The PDK used here is ASAP7 with modified .lib files: the timing, capacitance and power values were changed, while the .lef, .gds and wire RC files are unchanged. All results below are for the modified .lib, and differ from what the original PDK gives.

### config.mk
export PLATFORM = asap7
export DESIGN_NAME = seq_1011_tx
export DESIGN_NICKNAME = d
export VERILOG_FILES = /design/src/rtl/seq_1011_tx.sv
export SDC_FILE = /design/constraint.sdc
export NUM_CORES = 1
export LEC_CHECK = 0
export BUFFER_PORTS_ARGS = -buffer_cell BUFx2_ASAP7_75t_R
export CORE_MARGIN = 1
export CORE_UTILIZATION = 61
export CORNER = TC
export CTS_CLUSTER_DIAMETER = 20
export DETAILED_ROUTE_END_ITERATION = 8
export PLACE_DENSITY = 0.85
export RECOVER_POWER = 100
export SLEW_MARGIN = 20
export SYNTH_ARGS = -nofsm -noshare
export SYNTH_HDL_FRONTEND = slang
export SYNTH_SLANG_ARGS = --single-unit
export TC_NLDM_LIB_FILES = /design/modified/asap7sc7p5t_AO_RVT_TT_nldm_211120.lib /design/modified/asap7sc7p5t_INVBUF_RVT_TT_nldm_220122.lib /design/modified/asap7sc7p5t_OA_RVT_TT_nldm_211120.lib /design/modified/asap7sc7p5t_SIMPLE_RVT_TT_nldm_211120.lib /design/modified/asap7sc7p5t_SEQ_RVT_TT_nldm_220123.lib
### constraint.sdc
# times in ps, capacitances in fF
create_clock -name clk -period 950 [get_ports clk]
set_input_delay 95 -clock clk [delete_from_list [all_inputs] [get_ports clk]]
set_output_delay 95 -clock clk [all_outputs]
set_load 1 [all_outputs]
### src/rtl/seq_1011_tx.sv
// Serial frame transmitter: emits preamble 1011, then the captured payload MSB first,
// then GAP_LEN idle-zero cycles. Accepts a new word only while idle.
module seq_1011_tx #(
    parameter int DATA_W  = 8,
    parameter int GAP_LEN = 2
) (
    input  logic              clk,
    input  logic              reset,
    input  logic [DATA_W-1:0] tx_data,
    input  logic              tx_valid,
    output logic              tx_ready,
    output logic              out,
    output logic              busy,
    output logic              frame_done
);

    localparam int MAX_A   = (DATA_W > 4) ? DATA_W : 4;
    localparam int MAX_CNT = (GAP_LEN > MAX_A) ? GAP_LEN : MAX_A;
    localparam int CW      = $clog2(MAX_CNT);

    localparam logic [CW-1:0] PRE_LAST  = CW'(3);
    localparam logic [CW-1:0] DATA_LAST = CW'(DATA_W - 1);
    localparam logic [CW-1:0] GAP_LAST  = CW'(GAP_LEN - 1);
    localparam logic [3:0]    PREAMBLE  = 4'b1011;

    typedef enum logic [1:0] {
        IDLE = 2'd0,
        PRE  = 2'd1,
        DATA = 2'd2,
        GAP  = 2'd3
    } state_t;

    state_t            state_reg, state_next;
    logic [CW-1:0]     cnt_reg, cnt_next;
    logic [DATA_W-1:0] shreg_reg, shreg_next;
    logic              out_reg, out_next;
    logic              frame_done_reg, frame_done_next;

    always_ff @(posedge clk or negedge reset) begin
        if (!reset) begin
            state_reg      <= IDLE;
            cnt_reg        <= '0;
            shreg_reg      <= '0;
            out_reg        <= 1'b0;
            frame_done_reg <= 1'b0;
        end else begin
            state_reg      <= state_next;
            cnt_reg        <= cnt_next;
            shreg_reg      <= shreg_next;
            out_reg        <= out_next;
            frame_done_reg <= frame_done_next;
        end
    end

    // cnt_reg indexes the bit currently on out; out_next is always the bit for the next cycle.
    always_comb begin
        state_next      = state_reg;
        cnt_next        = cnt_reg;
        shreg_next      = shreg_reg;
        out_next        = 1'b0;
        frame_done_next = 1'b0;
        case (state_reg)
            IDLE: begin
                if (tx_valid) begin
                    state_next = PRE;
                    cnt_next   = '0;
                    shreg_next = tx_data;
                    out_next   = PREAMBLE[3];
                end
            end
            PRE: begin
                if (cnt_reg == PRE_LAST) begin
                    state_next = DATA;
                    cnt_next   = '0;
                    out_next   = shreg_reg[DATA_W-1];
                    shreg_next = shreg_reg << 1;
                end else begin
                    cnt_next = cnt_reg + 1'b1;
                    out_next = PREAMBLE[2'd2 - cnt_reg[1:0]];
                end
            end
            DATA: begin
                if (cnt_reg == DATA_LAST) begin
                    state_next      = GAP;
                    cnt_next        = '0;
                    frame_done_next = 1'b1;
                end else begin
                    cnt_next   = cnt_reg + 1'b1;
                    out_next   = shreg_reg[DATA_W-1];
                    shreg_next = shreg_reg << 1;
                end
            end
            GAP: begin
                if (cnt_reg == GAP_LAST) begin
                    state_next = IDLE;
                    cnt_next   = '0;
                end else begin
                    cnt_next = cnt_reg + 1'b1;
                end
            end
            default: begin
                state_next = IDLE;
                cnt_next   = '0;
            end
        endcase
    end

    assign tx_ready   = (state_reg == IDLE);
    assign busy       = (state_reg != IDLE);
    assign out        = out_reg;
    assign frame_done = frame_done_reg;

endmodule

### asap7_excerpts/config.mk
# Excerpt of asap7/config.mk
# The design's config.mk overrides what is set with ?=.
export DONT_USE_CELLS          = *x1p*_ASAP7* *xp*_ASAP7*
export DONT_USE_CELLS          += SDF* ICG*
export PLACE_DENSITY ?= 0.60
export MIN_ROUTING_LAYER       ?= M2
export MIN_CLK_ROUTING_LAYER   ?= M4
export MAX_ROUTING_LAYER       ?= M7
### asap7_excerpts/tech.lef
# Excerpt of asap7/lef/asap7_tech_1x_201209.lef
LAYER M2
  TYPE ROUTING ;
  DIRECTION HORIZONTAL ;
  WIDTH 0.018 ;
  PITCH 0.045 0.036 ;
END M2
LAYER M3
  TYPE ROUTING ;
  DIRECTION VERTICAL ;
  PITCH 0.036 ;
  WIDTH 0.018 ;
END M3
LAYER M4
  TYPE ROUTING ;
  DIRECTION HORIZONTAL ;
  PITCH 0.048 ;
  WIDTH 0.024 ;
END M4
LAYER M5
  TYPE ROUTING ;
  DIRECTION VERTICAL ;
  PITCH 0.048 ;
  WIDTH 0.024 ;
END M5
LAYER M6
  TYPE ROUTING ;
  DIRECTION HORIZONTAL ;
  PITCH 0.064 ;
  WIDTH 0.032 ;
END M6
LAYER M7
  TYPE ROUTING ;
  DIRECTION VERTICAL ;
  PITCH 0.064 ;
  WIDTH 0.032 ;
  TYPE ROUTING ;
  DIRECTION VERTICAL ;
END M7
# Excerpt of asap7/lef/asap7sc7p5t_28_R_1x_220121a.lef
SITE asap7sc7p5t
  CLASS CORE ;
  SIZE 0.054 BY 0.270 ;
END asap7sc7p5t
### asap7_excerpts/setRC.tcl
# Excerpt of asap7/setRC.tcl
# Resistance in kohm and capacitance in fF, per um of wire. Final timing uses extracted values instead.
set_layer_rc -layer M2 -resistance 4.62311E-02 -capacitance 1.84542E-01
set_layer_rc -layer M3 -resistance 3.63251E-02 -capacitance 1.53955E-01
set_layer_rc -layer M4 -resistance 2.03083E-02 -capacitance 1.89434E-01
set_layer_rc -layer M5 -resistance 1.93005E-02 -capacitance 1.71593E-01
set_layer_rc -layer M6 -resistance 1.18619E-02 -capacitance 1.76146E-01
set_layer_rc -layer M7 -resistance 1.25311E-02 -capacitance 1.47030E-01
set_wire_rc -signal -resistance 3.23151E-02 -capacitance 1.73323E-01
set_wire_rc -clock -resistance 5.13971E-02 -capacitance 1.44549E-01
### asap7_excerpts/modified/cells.lib
/* modified .lib (not the original values) */
/* Excerpt of the modified library that the flow read. It holds, for a selection of cell families,
   the type with the most total area after synthesis of run 1. Some cells of the worst setup path
   after synthesis of run 1 are included. Delay tables are given for some arcs of that path, cut to
   the rows and columns near its slews and loads. Of an arc's conditions, only those that set its
   delay on the path are kept. Further tables are examples, with their first few index points only.
   Units and nominal conditions, the same in each file, are given once. Other cells, attributes and
   tables are omitted. */
/* /design/modified/asap7sc7p5t_AO_RVT_TT_nldm_211120.lib (modified) */
library (asap7sc7p5t_AO_RVT_TT_nldm_211120) {
  delay_model : table_lookup;
  capacitive_load_unit (1,ff);
  leakage_power_unit : "1pW";
  time_unit : "1ps";
  voltage_unit : "1V";
  nom_voltage : 0.7;
  lu_table_template (delay_template_7x7_x1) {
    variable_1 : input_net_transition;
    variable_2 : total_output_net_capacitance;
  }
  power_lut_template (power_template_7x7_x1) {
    variable_1 : input_transition_time;
    variable_2 : total_output_net_capacitance;
  }
  cell (AO211x2_ASAP7_75t_R) {
    area : 0.23328;
    leakage_power () {
      value : 225.318;
    }
    pin (Y) {
      direction : output;
      function : "(A1 * A2) + (B) + (C)";
      internal_power () {
        related_pin : "C";
        when : "(!A1 * !A2 * !B)";
        rise_power (power_template_7x7_x1) {
          index_1 ("5, 10, 20");
          index_2 ("1.44, 2.88");
          values ( \
            "0.153191, 0.161313", \
            "0.145698, 0.153594", \
            "0.135666, 0.14111" \
          );
        }
      }
    }
    pin (A1) {
      direction : input;
      capacitance : 0.732768;
    }
    pin (A2) {
      direction : input;
      capacitance : 0.690436;
    }
    pin (B) {
      direction : input;
      capacitance : 0.664309;
    }
    pin (C) {
      direction : input;
      capacitance : 0.696494;
    }
  }
  cell (AO21x1_ASAP7_75t_R) {
    area : 0.08748;
    pin (Y) {
      direction : output;
      function : "(A1 * A2) + (B)";
      timing () {
        related_pin : "A2";
        timing_sense : positive_unate;
        timing_type : combinational;
        cell_rise (delay_template_7x7_x1) {
          index_1 ("80, 160");
          index_2 ("0.72, 1.44");
          values ( \
            "48.9524, 54.3871", \
            "60.5181, 66.1372" \
          );
        }
      }
    }
    pin (A1) {
      direction : input;
      capacitance : 0.45038;
    }
    pin (A2) {
      direction : input;
      capacitance : 0.461716;
    }
    pin (B) {
      direction : input;
      capacitance : 0.462297;
    }
  }
  cell (AOI21x1_ASAP7_75t_R) {
    area : 0.11664;
    pin (Y) {
      direction : output;
      function : "(!A1 * !B) + (!A2 * !B)";
      timing () {
        related_pin : "B";
        timing_sense : negative_unate;
        timing_type : combinational;
        when : "(A1 * !A2)";
        cell_rise (delay_template_7x7_x1) {
          index_1 ("40, 80, 160");
          index_2 ("2.88, 5.76, 11.52");
          values ( \
            "47.8382, 65.9937, 101.36", \
            "62.8646, 86.0928, 123.269", \
            "82.9202, 113.452, 162.651" \
          );
        }
      }
    }
    pin (A1) {
      direction : input;
      capacitance : 0.901141;
    }
    pin (A2) {
      direction : input;
      capacitance : 0.780264;
    }
    pin (B) {
      direction : input;
      capacitance : 0.91884;
    }
  }
}
/* /design/modified/asap7sc7p5t_INVBUF_RVT_TT_nldm_220122.lib (modified) */
library (asap7sc7p5t_INVBUF_RVT_TT_nldm_211120) {
  lu_table_template (delay_template_7x7_x1) {
    variable_1 : input_net_transition;
    variable_2 : total_output_net_capacitance;
  }
  cell (BUFx2_ASAP7_75t_R) {
    area : 0.0729;
    leakage_power () {
      value : 160.983;
    }
    pin (Y) {
      direction : output;
      function : "A";
    }
    pin (A) {
      direction : input;
      capacitance : 0.475508;
    }
  }
  cell (BUFx6f_ASAP7_75t_R) {
    area : 0.1458;
    pin (Y) {
      direction : output;
      function : "A";
      timing () {
        related_pin : "A";
        timing_sense : positive_unate;
        timing_type : combinational;
        cell_fall (delay_template_7x7_x1) {
          index_1 ("20, 40");
          index_2 ("5.76, 11.52, 23.04");
          values ( \
            "36.3923, 42.2324, 52.6259", \
            "45.8836, 51.9265, 62.4053" \
          );
        }
      }
    }
    pin (A) {
      direction : input;
      capacitance : 1.07055;
    }
  }
  cell (INVx1_ASAP7_75t_R) {
    area : 0.04374;
    leakage_power () {
      value : 35.2996;
    }
    pin (Y) {
      direction : output;
      function : "!A";
      timing () {
        related_pin : "A";
        timing_sense : negative_unate;
        timing_type : combinational;
        cell_rise (delay_template_7x7_x1) {
          index_1 ("5, 10");
          index_2 ("0.72, 1.44");
          values ( \
            "8.49579, 12.1047", \
            "10.7002, 14.2876" \
          );
        }
      }
    }
    pin (A) {
      direction : input;
      capacitance : 0.626127;
    }
  }
}
/* /design/modified/asap7sc7p5t_OA_RVT_TT_nldm_211120.lib (modified) */
library (asap7sc7p5t_OA_RVT_TT_nldm_211120) {
  lu_table_template (delay_template_7x7_x1) {
    variable_1 : input_net_transition;
    variable_2 : total_output_net_capacitance;
  }
  power_lut_template (power_template_7x7_x1) {
    variable_1 : input_transition_time;
    variable_2 : total_output_net_capacitance;
  }
  cell (OA21x2_ASAP7_75t_R) {
    area : 0.10206;
    leakage_power () {
      value : 211.608;
    }
    pin (Y) {
      direction : output;
      function : "(A1 * B) + (A2 * B)";
      timing () {
        related_pin : "A1";
        timing_sense : positive_unate;
        timing_type : combinational;
        cell_rise (delay_template_7x7_x1) {
          index_1 ("5, 10");
          index_2 ("1.44, 2.88, 5.76");
          values ( \
            "21.0349, 24.7127, 31.0961", \
            "22.5516, 26.2269, 32.6024" \
          );
        }
      }
      internal_power () {
        related_pin : "B";
        when : "(!A1 * A2)";
        rise_power (power_template_7x7_x1) {
          index_1 ("5, 10");
          index_2 ("1.44, 2.88");
          values ( \
            "0.11671, 0.12235", \
            "0.114222, 0.119692" \
          );
        }
      }
    }
    pin (A1) {
      direction : input;
      capacitance : 0.549137;
    }
    pin (A2) {
      direction : input;
      capacitance : 0.579042;
    }
    pin (B) {
      direction : input;
      capacitance : 0.566927;
    }
  }
}
/* /design/modified/asap7sc7p5t_SIMPLE_RVT_TT_nldm_211120.lib (modified) */
library (asap7sc7p5t_SIMPLE_RVT_TT_nldm_211120) {
  lu_table_template (delay_template_7x7_x1) {
    variable_1 : input_net_transition;
    variable_2 : total_output_net_capacitance;
  }
  cell (AND2x2_ASAP7_75t_R) {
    area : 0.08748;
    leakage_power () {
      value : 152.782;
    }
    pin (Y) {
      direction : output;
      function : "(A * B)";
      timing () {
        related_pin : "A";
        timing_sense : positive_unate;
        timing_type : combinational;
        cell_rise (delay_template_7x7_x1) {
          index_1 ("5, 10");
          index_2 ("1.44, 2.88, 5.76");
          values ( \
            "22.9573, 27.1906, 34.5455", \
            "24.3883, 28.6088, 35.9921" \
          );
        }
      }
    }
    pin (A) {
      direction : input;
      capacitance : 0.550992;
    }
    pin (B) {
      direction : input;
      capacitance : 0.600007;
    }
  }
  cell (NAND2x1_ASAP7_75t_R) {
    area : 0.08748;
    leakage_power () {
      value : 71.1637;
    }
    pin (Y) {
      direction : output;
      function : "(!A) + (!B)";
      timing () {
        related_pin : "A";
        timing_sense : negative_unate;
        timing_type : combinational;
        cell_rise (delay_template_7x7_x1) {
          index_1 ("5, 10");
          index_2 ("0.72, 1.44, 2.88");
          values ( \
            "15.3581, 19.7451, 28.3017", \
            "17.8969, 22.4279, 30.956" \
          );
        }
      }
    }
    pin (A) {
      direction : input;
      capacitance : 1.00999;
    }
    pin (B) {
      direction : input;
      capacitance : 1.01014;
    }
  }
  cell (NOR2x1_ASAP7_75t_R) {
    area : 0.08748;
    leakage_power () {
      value : 79.6009;
    }
    pin (Y) {
      direction : output;
      function : "(!A * !B)";
    }
    pin (A) {
      direction : input;
      capacitance : 0.831129;
    }
    pin (B) {
      direction : input;
      capacitance : 0.844259;
    }
  }
  cell (NOR2x2_ASAP7_75t_R) {
    area : 0.1458;
    pin (Y) {
      direction : output;
      function : "(!A * !B)";
      timing () {
        related_pin : "B";
        timing_sense : negative_unate;
        timing_type : combinational;
        cell_rise (delay_template_7x7_x1) {
          index_1 ("10, 20");
          index_2 ("1.44, 2.88, 5.76, 11.52");
          values ( \
            "10.6822, 13.9033, 20.1416, 32.3253", \
            "13.4225, 17.2908, 23.5307, 35.81" \
          );
        }
      }
    }
    pin (A) {
      direction : input;
      capacitance : 1.60256;
    }
    pin (B) {
      direction : input;
      capacitance : 1.70219;
    }
  }
  cell (OR3x1_ASAP7_75t_R) {
    area : 0.08748;
    leakage_power () {
      value : 97.7986;
    }
    pin (Y) {
      direction : output;
      function : "(A) + (B) + (C)";
      timing () {
        related_pin : "A";
        timing_sense : positive_unate;
        timing_type : combinational;
        cell_rise (delay_template_7x7_x1) {
          index_1 ("5, 10, 20");
          index_2 ("0.72, 1.44");
          values ( \
            "15.3004, 18.8197", \
            "17.2275, 20.7401", \
            "20.5337, 24.0549" \
          );
        }
      }
    }
    pin (A) {
      direction : input;
      capacitance : 0.514613;
    }
    pin (B) {
      direction : input;
      capacitance : 0.481164;
    }
    pin (C) {
      direction : input;
      capacitance : 0.481413;
    }
  }
  cell (TIEHIx1_ASAP7_75t_R) {
    area : 0.04374;
    leakage_power () {
      value : 0.499795;
    }
    pin (H) {
      direction : output;
      function : "1";
    }
  }
  cell (XNOR2x2_ASAP7_75t_R) {
    area : 0.16038;
    leakage_power () {
      value : 132.461;
    }
    pin (Y) {
      direction : output;
      function : "(A * B) + (!A * !B)";
      timing () {
        related_pin : "A";
        timing_sense : positive_unate;
        timing_type : combinational;
        when : "B";
        cell_rise (delay_template_7x7_x1) {
          index_1 ("5, 10, 20");
          index_2 ("1.44, 2.88, 5.76");
          values ( \
            "42.2303, 49.3573, 61.5966", \
            "44.457, 51.583, 63.8247", \
            "48.7924, 55.8949, 68.091" \
          );
        }
      }
    }
    pin (A) {
      direction : input;
      capacitance : 0.84621;
    }
    pin (B) {
      direction : input;
      capacitance : 0.818103;
    }
  }
}
/* /design/modified/asap7sc7p5t_SEQ_RVT_TT_nldm_220123.lib (modified) */
library (asap7sc7p5t_SEQ_RVT_TT_nldm_220123) {
  lu_table_template (delay_template_7x7) {
    variable_1 : input_net_transition;
    variable_2 : total_output_net_capacitance;
  }
  power_lut_template (passive_power_template_7x1) {
    variable_1 : input_transition_time;
  }
  cell (DFFASRHQNx1_ASAP7_75t_R) {
    area : 0.37908;
    leakage_power () {
      value : 207.76;
    }
    pin (QN) {
      direction : output;
      function : "IQN";
      timing () {
        related_pin : "CLK";
        timing_sense : non_unate;
        timing_type : rising_edge;
        cell_fall (delay_template_7x7) {
          index_1 ("5, 10, 20");
          index_2 ("0.72, 1.44");
          values ( \
            "60.6869, 67.4343", \
            "62.6722, 69.4352", \
            "66.5668, 73.3316" \
          );
        }
      }
    }
    pin (CLK) {
      direction : input;
      capacitance : 0.555479;
      internal_power () {
        when : "(!D * !RESETN * !SETN * !QN)";
        rise_power (passive_power_template_7x1) {
          index_1 ("5, 10");
          values ( \
            "0.237642, 0.235056" \
          );
        }
      }
    }
    pin (D) {
      direction : input;
      capacitance : 0.674015;
    }
    pin (RESETN) {
      direction : input;
      capacitance : 0.887748;
    }
    pin (SETN) {
      direction : input;
      capacitance : 1.29534;
    }
    ff (IQN,IQNN) {
      clear : "!SETN";
      clocked_on : "CLK";
      next_state : "!D";
      preset : "!RESETN";
    }
  }
}
(results with the modified .lib)
# The excerpt's cells in the synthesized netlist of run 1

Instances and area:

| library cell                  | count | area (um^2) |
|---|---|---|
| DFFASRHQNx1                   | 15    | 5.686 |
| AO211x2                       | 7     | 1.633 |
| OA21x2                        | 15    | 1.531 |
| AO21x1                        | 8     | 0.700 |
| INVx1                         | 12    | 0.525 |
| NAND2x1                       | 6     | 0.525 |
| BUFx2                         | 6     | 0.437 |
| AOI21x1                       | 3     | 0.350 |
| NOR2x1                        | 3     | 0.262 |
| AND2x2                        | 2     | 0.175 |
| OR3x1                         | 2     | 0.175 |
| XNOR2x2                       | 1     | 0.160 |
| BUFx6f                        | 1     | 0.146 |
| NOR2x2                        | 1     | 0.146 |
| TIEHIx1                       | 1     | 0.044 |
| types not in the excerpt (14) | 16    | 2.100 |
| all cells                     | 99    | 14.595 |

# Slew, load and delay along the worst setup path after synthesis of run 1

No wires, ideal clock.

Path type: register to register
Launch clock arrival: 0.0 ps

Arc by arc:

| library cell | pins      | edge in and out | input transition (ps) | fanout | load (fF) | arc delay (ps) |
|---|---|---|---|---|---|---|
| DFFASRHQNx1  | CLK to QN | rise to fall    | 0.0                   | 1      | 1.07      | 62.0 |
| BUFx6f       | A to Y    | fall to fall    | 28.3                  | 9      | 6.69      | 41.3 |
| NOR2x2       | B to Y    | fall to rise    | 19.8                  | 6      | 4.36      | 20.4 |
| AOI211x1     | A2 to Y   | rise to fall    | 33.1                  | 8      | 5.57      | 82.6 |
| AOI21x1      | B to Y    | fall to rise    | 127.9                 | 8      | 4.81      | 93.4 |
| AO21x1       | A2 to Y   | rise to rise    | 116.4                 | 1      | 0.67      | 53.9 |

Arrival time: 353.5 ps
Required time: 917.2 ps
Slack: 563.6 ps

(results with the modified .lib)
==> results of run 1 <==
worst register-to-register path, stage delays in order (launching register included):
cell,delay (ps)
DFFASRHQNx1,161
AOI211x1,124
AOI21x1,110
AO21x1,59
Yosys cell counts (2+ instances only):
library cell	n
AND2x2	2
AO211x2	7
AO21x1	8
AOI21x1	3
BUFx2	6
DFFASRHQNx1	15
INVx1	12
NAND2x1	6
NOR2x1	3
OA21x2	15
OAI21x1	2
OAI22x1	2
OR3x1	2
power breakdown:
group          leakage (uW)  internal, uW  switching (uW)  total (uW)
Combinational       0.00778          33.9            35.1        69.0
Clock              0.000362          4.59            6.42        11.0
Sequential          0.00194          28.7            15.1        43.8
layout by cell type, fill, tap and decap left out, types with 2 or more instances in the layout:
cell / instances
AND2x2: 2
DFFASRHQNx1: 15
AO211x2: 7
OR3x1: 2
BUFx2: 17
INVx1: 12
TIEHIx1: 15
AOI21x1: 3
OAI21x1: 2
AO21x1: 8
OAI22x1: 2
NAND2x1: 6
NOR2x1: 3
OA21x2: 15
cell type report:
type | count | area share (%)
well taps | 34 | 5.88
repair buffers | 14 | 6.06
clock buffers | 4 | 1.82
flip-flops and latches | 15 | 33.7
inverters | 13 | 3.46
tie cells | 15 | 3.89
multi-input cells | 62 | 45.2
through the flow:
stage	instance area, um2	hold slack (ps)	setup WS [ps]	utilization, %	cells
floorplan	15.2	70.5	564	-	113
global placement	16.5	87.5	493	74.2	153
detailed placement	16.5	89.7	481	74.2	153
CTS	16.9	36.0	479	75.6	157
global route	16.9	36.2	454	75.6	157
finish	16.9	35.3	480	75.6	157
routing by layer:
metal | wire [um] | share of wire, % | vias up | track usage, %
M7 | 0 | 0 | - | 0
M6 | 0 | 0 | 0 | 0
M5 | 8 | 3.7 | 0 | 1.49
M4 | 21 | 9.8 | 8 | 2.32
M3 | 103 | 48 | 63 | 11.3
M2 | 82 | 38 | 536 | 13.7
M1 | - | - | 374 | -
cell families (layout without fill, tap and decap cells):
group / after synthesis / after routing
simple gates: 17 / 17
xor+xnor: 2 / 2
flops: 15 / 15
compound gates: 43 / 43
other cells: 1 / 15
buf+inv: 21 / 31
worst min path at each step:
stage / start / to
after floorplan: reset / cnt_reg[0]$_DFFE_PN0P_
after global routing: reset / cnt_reg[0]$_DFFE_PN0P_
after CTS: reset / cnt_reg[0]$_DFFE_PN0P_
after global placement: cnt_reg[2]$_DFFE_PN0P_ / cnt_reg[2]$_DFFE_PN0P_
final: reset / cnt_reg[0]$_DFFE_PN0P_
after detailed placement: cnt_reg[2]$_DFFE_PN0P_ / cnt_reg[2]$_DFFE_PN0P_
==> impl_metrics.env, run 1 <==
export IMPL_crit_cells=3
export IMPL_ys_ff_latch=15
export IMPL_yosysTopAreaCell="DFFASRHQNx1"
export IMPL_finClkSkew_ps=6.89
export IMPL_synth_simple_area_share_pct=10.9
export IMPL_cts_buffers=3
export IMPL_critical_path_top_delay_family="compound AO/OA/AOI/OAI gates"
export IMPL_synthCells=99
export IMPL_status="finished, final reports clean"
export IMPL_drt_iter0_markers=28
export IMPL_initial_core_util_pct=65.4
export IMPL_grt_max_degree=22
export IMPL_layout_nets=135
export IMPL_hold_buffers=0
export IMPL_largest_reg_flops=8
export IMPL_num_rows=17
export IMPL_avgViaCountPerCell=6.25
export IMPL_p_per_area_nw_per_um2=7350
export IMPL_hold_class="input pin to async pin"
export IMPL_die_area_um2=47.5
export IMPL_timing_rr_end="shreg_reg[0]$_DFFE_PN0P_"
export IMPL_clock_path_buffers=2
export IMPL_multi_input_area_um2=7.61
export IMPL_n_antenna_cell=0
export IMPL_grt_ovfl_total=0
export IMPL_crit_buf_inv=0
export IMPL_die_h_um=6.89
export IMPL_p_leak_uw=0.0101
export IMPL_regArea_um2=5.69
export IMPL_layout_drive_gt1_share_pct=39.8
export IMPL_end_kind="flop"
export IMPL_ys_types=29
export IMPL_synthArstFlopShare_pct=100
export IMPL_cts_setup_buffers=0
export IMPL_clk_pin_slew_worst_paths_ps=48
export IMPL_avgSynthCellArea_um2=0.147
export IMPL_setup_viol=0
export IMPL_cpPeakStageDelay_ps=161
export IMPL_yosysWarnings=1
export IMPL_syn2layout_area_growth_pct=15.5
export IMPL_h_tree_depth=1
export IMPL_die_w_um=6.89
export IMPL_ant_nets=0
export IMPL_reg2regPathDepth=3
export IMPL_critPathMaxFanout=21
export IMPL_synthTopCellsByArea="DFFASRHQNx1, AO211x2, OA21x2"
export IMPL_dr_pass1_iters=2
export IMPL_drc=0
export IMPL_coreArea_um2=22.3
export IMPL_fmax_ghz=2.13
export IMPL_grt_use_total_pct=5.88
export IMPL_cts_tree="built"
export IMPL_synthAdderAreaFrac_pct=0
export IMPL_worst_pin_slew_ps=198
export IMPL_setup_tns_ps=0
export IMPL_ff2ff_setup_slack_ps=480
export IMPL_critPathRequiredTime_ps=1001
export IMPL_placement_io_buffers=14
export IMPL_endpoint="shreg_reg[0]$_DFFE_PN0P_"
export IMPL_finalHoldViolCount=0
export IMPL_dp_hpwl_um=162
export IMPL_netlist_area_leader_share_pct=39.0
export IMPL_drv_cap=0
export IMPL_worst_setup_path_start_kind="flop"
export IMPL_period_share_pct=49.5
export IMPL_path_cells="AOI211x1 > AOI21x1 > AO21x1"
export IMPL_r2r_start="state_reg[1]$_DFFE_PN0P_"
export IMPL_clk_latency_ps=70
export IMPL_synth_comb_area_leader="compound AO/OA/AOI/OAI gates"
export IMPL_crit_start="state_reg[1]$_DFFE_PN0P_"
export IMPL_fillers=117
export IMPL_synth_compound_area_share_pct=39.1
export IMPL_cp_arrival_ps=522
export IMPL_via_count=981
export IMPL_avgRoutedWirePerCell_um=1.37
export IMPL_rsz0062_at_grt="no"
export IMPL_p_total_uw=124
export IMPL_crit_slowest_cell="DFFASRHQNx1"
export IMPL_ir_drop_mv=2.85
export IMPL_io_pins=15
export IMPL_grt_pass1_vias=855
export IMPL_routed_wl_um=215
export IMPL_gp_congestion=0.500
export IMPL_grt_pass1_wl_um=380
export IMPL_maxSlewHeadroom_pct=38.1
export IMPL_maxSlewViolCount=0
export IMPL_synth_xor_area_share_pct=2.20
export IMPL_synth_seq_area_share_pct=39.0
export IMPL_syn_area_um2=14.6
export IMPL_post_cts_resize_count=0
export IMPL_finalCriticalPeriod_ps=470
export IMPL_clockRootBuffer="BUFx2"
export IMPL_crit_type="flop to flop"
export IMPL_cts_sinks=15
export IMPL_yosys_most_used_dff="DFFASRHQNx1"
Power figures use the tool's default switching activity.
==> run 2, diff against run 1 <==
- CORE_UTILIZATION: 61 -> 51
- PLACE_DENSITY: 0.85 -> 0.76
- clock period: 950 -> 390 ps (I/O delays scaled with it)
(results with the modified .lib)
==> run 2 against run 1 <==
  * Sequential power increased by 100%
  * Cell area up 3.0%
  * Clock skew fell by 0.63 ps
  * Power increased by 150%
  * Sequential cell count unchanged
  * Critical endpoint is now busy
  * Routed wire length grew 4.2%
  * Critical path depth increased by 1
  * Die area grew 14%
  * Core utilization shrank 12 points
==> impl_metrics.env, run 2 (synthesized netlist as in run 1, its figures left out) <==
export IMPL_grt_ovfl_total=0
export IMPL_finClkSkew_ps=6.26
export IMPL_layout_commonest_cell="BUFx2"
export IMPL_maxSlewViolCount=0
export IMPL_avgRoutedWirePerCell_um=1.35
export IMPL_num_rows=19
export IMPL_drt_m2_wl_um=84
export IMPL_m4_wirelength_um=17
export IMPL_rsz0062_at_grt="no"
export IMPL_worst_pin_slew_ps=118
export IMPL_io_pins=15
export IMPL_clock_path_buffers=2
export IMPL_cts_sinks=15
export IMPL_status="finished, final reports clean"
export IMPL_worst_hold_slack_ps=1.73
export IMPL_clkPwrFrac_pct=8.2
export IMPL_critPathRequiredTime_ps=351
export IMPL_largest_reg_flops=8
export IMPL_syn2layout_area_growth_pct=19.0
export IMPL_initial_core_util_pct=53.8
export IMPL_avgViaCountPerCell=5.66
export IMPL_h_tree_depth=1
export IMPL_critPathMaxFanout=9
export IMPL_end_kind="output port"
export IMPL_crit_slowest_cell="DFFASRHQNx1"
export IMPL_pwr_share_seq_pct=29.1
export IMPL_final_util_pct=64.0
export IMPL_p_per_area_nw_per_um2=17700
export IMPL_path_cells="BUFx3 > AND2x2 > INVx1 > BUFx2"
export IMPL_ir_drop_mv=6.25
export IMPL_grt_max_degree=21
export IMPL_cpPeakStageDelay_ps=97
export IMPL_clk_latency_ps=72
export IMPL_fillers=156
export IMPL_clockRootBuffer="BUFx2"
export IMPL_switchingPower_uw=140
export IMPL_die_h_um=7.35
export IMPL_grt_pass1_vias=900
export IMPL_period_share_pct=92.0
export IMPL_hold_class="input pin to flop"
export IMPL_placement_io_buffers=14
export IMPL_crit_type="flop to output port"
export IMPL_post_cts_resize_count=0
export IMPL_finalHoldViolCount=0
export IMPL_layout_drive_gt1_share_pct=41.4
export IMPL_cell_internal_pwr_uw=167
export IMPL_finalCriticalPeriod_ps=359
export IMPL_dp_hpwl_um=176
export IMPL_fmax_ghz=2.79
export IMPL_layout_nets=140
export IMPL_drc=0
export IMPL_route_m3_wl_um=110
export IMPL_cp_arrival_ps=320
export IMPL_grt_pass1_wl_um=385
export IMPL_cts_setup_buffers=0
export IMPL_cts_buffers=3
export IMPL_maxSlewHeadroom_pct=63.2
export IMPL_n_antenna_cell=0
export IMPL_setup_tns_ps=0
export IMPL_ant_nets=0
export IMPL_most_common_layout_cells="BUFx2, OA21x2, DFFASRHQNx1, TIEHIx1, INVx1"
export IMPL_routed_wl_um=224
export IMPL_gp_congestion=0.495
export IMPL_die_area_um2=54.0
export IMPL_coreArea_um2=27.1
export IMPL_clk_pin_slew_worst_paths_ps=49
export IMPL_drt_iter0_markers=16
export IMPL_dr_pass1_iters=2
export IMPL_hold_buffers=1
export IMPL_grt_use_total_pct=5.69
export IMPL_top_layer_used="M5"
export IMPL_setup_viol=0
export IMPL_drv_cap=0
export IMPL_cts_tree="built"
export IMPL_worst_setup_path_start_kind="flop"
export IMPL_p_comb_share_pct=62.7
export IMPL_die_w_um=7.35
export IMPL_p_leak_uw=0.0107
export IMPL_switching_share_pct=45.6
export IMPL_via_count=939
[run 2: cell count changes in the layout (fill, tap and decap cells not counted), sizes merged]
cell	previous run	this run
INV	13	14
BUF	18	22
[run 2: layout make-up]
class                      count  area (um2)  share of cell area, %
sequential                    15        5.69                   32.7
multi-input combinational     62        7.55                   43.5
clock inverter                 1      0.0729                  0.420
clock buffer                   3       0.219                   1.26
tie                           15       0.656                   3.78
tap                           38        1.11                   6.38
timing repair buffer          19        1.49                   8.56
inverter                      13       0.583                   3.36
[run 2: through the flow]
| stage | instances | setup WS (ps) | cell area [um2] | total power, uW |
|---|---|---|---|---|
| after floorplan | 113 | 3.63 | 15.2 | 270 |
| after global placement | 161 | 65.6 | 17.1 | 284 |
| after detailed placement | 161 | 57.6 | 17.1 | 286 |
| after CTS | 166 | 29.8 | 17.4 | 311 |
| after global routing | 166 | 15.4 | 17.4 | 321 |
| final | 166 | 31.2 | 17.4 | 307 |
[run 2: power groups by stage]
| stage | Combinational (uW) | Clock, uW | Sequential [uW] |
|---|---|---|---|
| after floorplan | 184 | 0 | 85.5 |
| after global placement | 192 | 0 | 91.5 |
| after detailed placement | 193 | 0 | 92.5 |
| after CTS | 194 | 25.6 | 90.7 |
| after global routing | 203 | 26.8 | 91.5 |
| final | 192 | 25.2 | 89.3 |
[run 2: worst max-delay path: cells and delay by family, from the launching register on]
| kind | cells | cell delay (ps) |
|---|---|---|
| simple gates | 1 | 36 |
| buf+inv | 3 | 113 |
| flops | 1 | 97 |
[run 2: metal layers]
metal | track usage, % | vias up
M1 | - | 384
M2 | 12.0 | 499
M3 | 11.6 | 47
M4 | 1.45 | 9
M5 | 2.72 | 0
M6 | 0 | 0
M7 | 0 | -
[run 2: final timing paths]
check	start	endpoint	slack [ps]	depth (start not counted)
min in group asynchronous	reset	shreg_reg[6]$_DFFE_PN0P_	3	2
max	state_reg[0]$_DFFE_PN0P_	busy	31	4
min reg2reg	cnt_reg[2]$_DFFE_PN0P_	cnt_reg[2]$_DFFE_PN0P_	86	1
max reg2reg	cnt_reg[0]$_DFFE_PN0P_	shreg_reg[0]$_DFFE_PN0P_	42	4
min	tx_valid	cnt_reg[2]$_DFFE_PN0P_	2	3
max in group asynchronous	reset	out$_DFF_PN0_	356	2
==> run 3, diff against run 2 <==
- BUFFER_PORTS_ARGS: -buffer_cell BUFx2_ASAP7_75t_R -> -buffer_cell BUFx3_ASAP7_75t_R
- SKIP_CTS_REPAIR_TIMING: default -> 1
(results with the modified .lib)
==> run 3 against run 2 <==
  * Final cell count is 1.2% higher
  * Sequential share of layout area decreased by 0.65 points
  * Maximum frequency shrank 0.71%
  * Power is 1.9% higher
==> impl_metrics.env, run 3 (synthesized netlist as in run 1, its figures left out) <==
export IMPL_via_count=967
export IMPL_die_h_um=7.35
export IMPL_ff2ff_setup_slack_ps=44
export IMPL_preCtsSetupSlack_ps=49.5
export IMPL_placement_io_buffers=14
export IMPL_clk_latency_ps=71
export IMPL_end_kind="output port"
export IMPL_pwr_share_seq_pct=29.2
export IMPL_clk_pin_slew_worst_paths_ps=48
export IMPL_cp_arrival_ps=322
export IMPL_fin_ws_ps=28.7
export IMPL_clkPwrFrac_pct=8.7
export IMPL_switchingPower_uw=142
export IMPL_dr_pass1_iters=2
export IMPL_maxSlewHeadroom_pct=62.1
export IMPL_grt_pass1_wl_um=419
export IMPL_setup_tns_ps=0
export IMPL_status="finished, final reports clean"
export IMPL_switching_share_pct=45.3
export IMPL_routed_wl_um=238
export IMPL_die_area_um2=54.0
export IMPL_hold_class="input pin to flop"
export IMPL_maxSlewViolCount=0
export IMPL_cts_tree="built"
export IMPL_most_common_layout_cells="OA21x2, DFFASRHQNx1, TIEHIx1"
export IMPL_finClkSkew_ps=6.33
export IMPL_rsz0062_at_grt="no"
export IMPL_period_share_pct=92.6
export IMPL_grt_use_total_pct=6.21
export IMPL_syn2layout_area_growth_pct=21.4
export IMPL_drv_cap=0
export IMPL_critPathMaxFanout=7
export IMPL_avgRoutedWirePerCell_um=1.42
export IMPL_avgViaCountPerCell=5.76
export IMPL_fmax_ghz=2.77
export IMPL_fillers=153
export IMPL_grt_pass1_vias=936
export IMPL_cts_sinks=15
export IMPL_p_leak_uw=0.0113
export IMPL_initial_core_util_pct=53.8
export IMPL_p_comb_share_pct=62.1
export IMPL_cell_internal_pwr_uw=171
export IMPL_crit_type="flop to output port"
export IMPL_ir_drop_mv=7.36
export IMPL_drc=0
export IMPL_io_pins=15
export IMPL_grt_max_degree=21
export IMPL_ant_nets=0
export IMPL_critPathRequiredTime_ps=351
export IMPL_gp_congestion=0.468
export IMPL_num_rows=19
export IMPL_worst_setup_path_start_kind="flop"
export IMPL_die_w_um=7.35
export IMPL_p_per_area_nw_per_um2=17700
export IMPL_coreArea_um2=27.1
export IMPL_h_tree_depth=1
export IMPL_finalHoldViolCount=0
export IMPL_largest_reg_flops=8
export IMPL_worst_pin_slew_ps=121
export IMPL_cts_buffers=3
export IMPL_drt_iter0_markers=8
export IMPL_layout_drive_gt1_share_pct=43.1
export IMPL_grt_ovfl_total=0
export IMPL_clockRootBuffer="BUFx2"
export IMPL_dp_hpwl_um=185
export IMPL_finalCriticalPeriod_ps=361
export IMPL_layout_nets=142
export IMPL_setup_viol=0
export IMPL_n_antenna_cell=0
export IMPL_clock_path_buffers=2
## run 3: worst max-delay path, cell delays in order (launching register included)
cell and delay [ps]:
DFFASRHQNx1 102, BUFx3 59, AND2x2 35, INVx1 20
BUFx2 36
## run 3: power groups by stage
stage               combinational [uW]  sequential (uW)  clock [uW]
global route                       207             93.3        28.4
finish                             194             91.3        27.3
floorplan                          184             85.5           0
detailed placement                 196             93.3           0
global placement                   193             92.5           0
CTS                                197             91.6        27.5
## run 3: cell type report
type                       instances  area (um2)  share of cell area, %
tie                               15       0.656                   3.70
multi-input combinational         62        7.61                   43.0
timing repair buffer              21        1.76                   9.96
sequential                        15        5.69                   32.1
clock buffer                       4       0.306                   1.73
tap                               38        1.11                   6.26
inverter                          13       0.583                   3.29
## run 3: final timing paths
check,from,to,cells after the start
min,tx_data[4],shreg_reg[4]$_DFFE_PN0P_,3
min in group asynchronous,reset,shreg_reg[5]$_DFFE_PN0P_,3
max in group asynchronous,reset,shreg_reg[0]$_DFFE_PN0P_,3
max reg2reg,state_reg[0]$_DFFE_PN0P_,shreg_reg[6]$_DFFE_PN0P_,5
min reg2reg,cnt_reg[2]$_DFFE_PN0P_,cnt_reg[2]$_DFFE_PN0P_,1
max,state_reg[0]$_DFFE_PN0P_,busy,4
## run 3: per-layer routing
layer / GRT usage, % / wire length, um / share of wire (%)
M4: 1.45 / 12 / 5.0
M7: 0 / 0 / 0
M5: 2.22 / 7 / 2.9
M3: 12.1 / 118 / 50
M6: 0 / 0 / 0
M2: 14.6 / 99 / 42
## run 3: stage by stage
stage | area (um2) | total power [uW] | hold WS [ps] | utilization (%) | std cells
detailed placement | 17.3 | 290 | 53.9 | 63.6 | 161
global placement | 17.3 | 286 | 53.3 | 63.6 | 161
CTS | 17.6 | 316 | -31.9 | 64.8 | 165
finish | 17.7 | 313 | 6.80 | 65.3 | 168
floorplan | 15.2 | 270 | 14.5 | - | 113
global route | 17.7 | 329 | 5.61 | 65.3 | 168
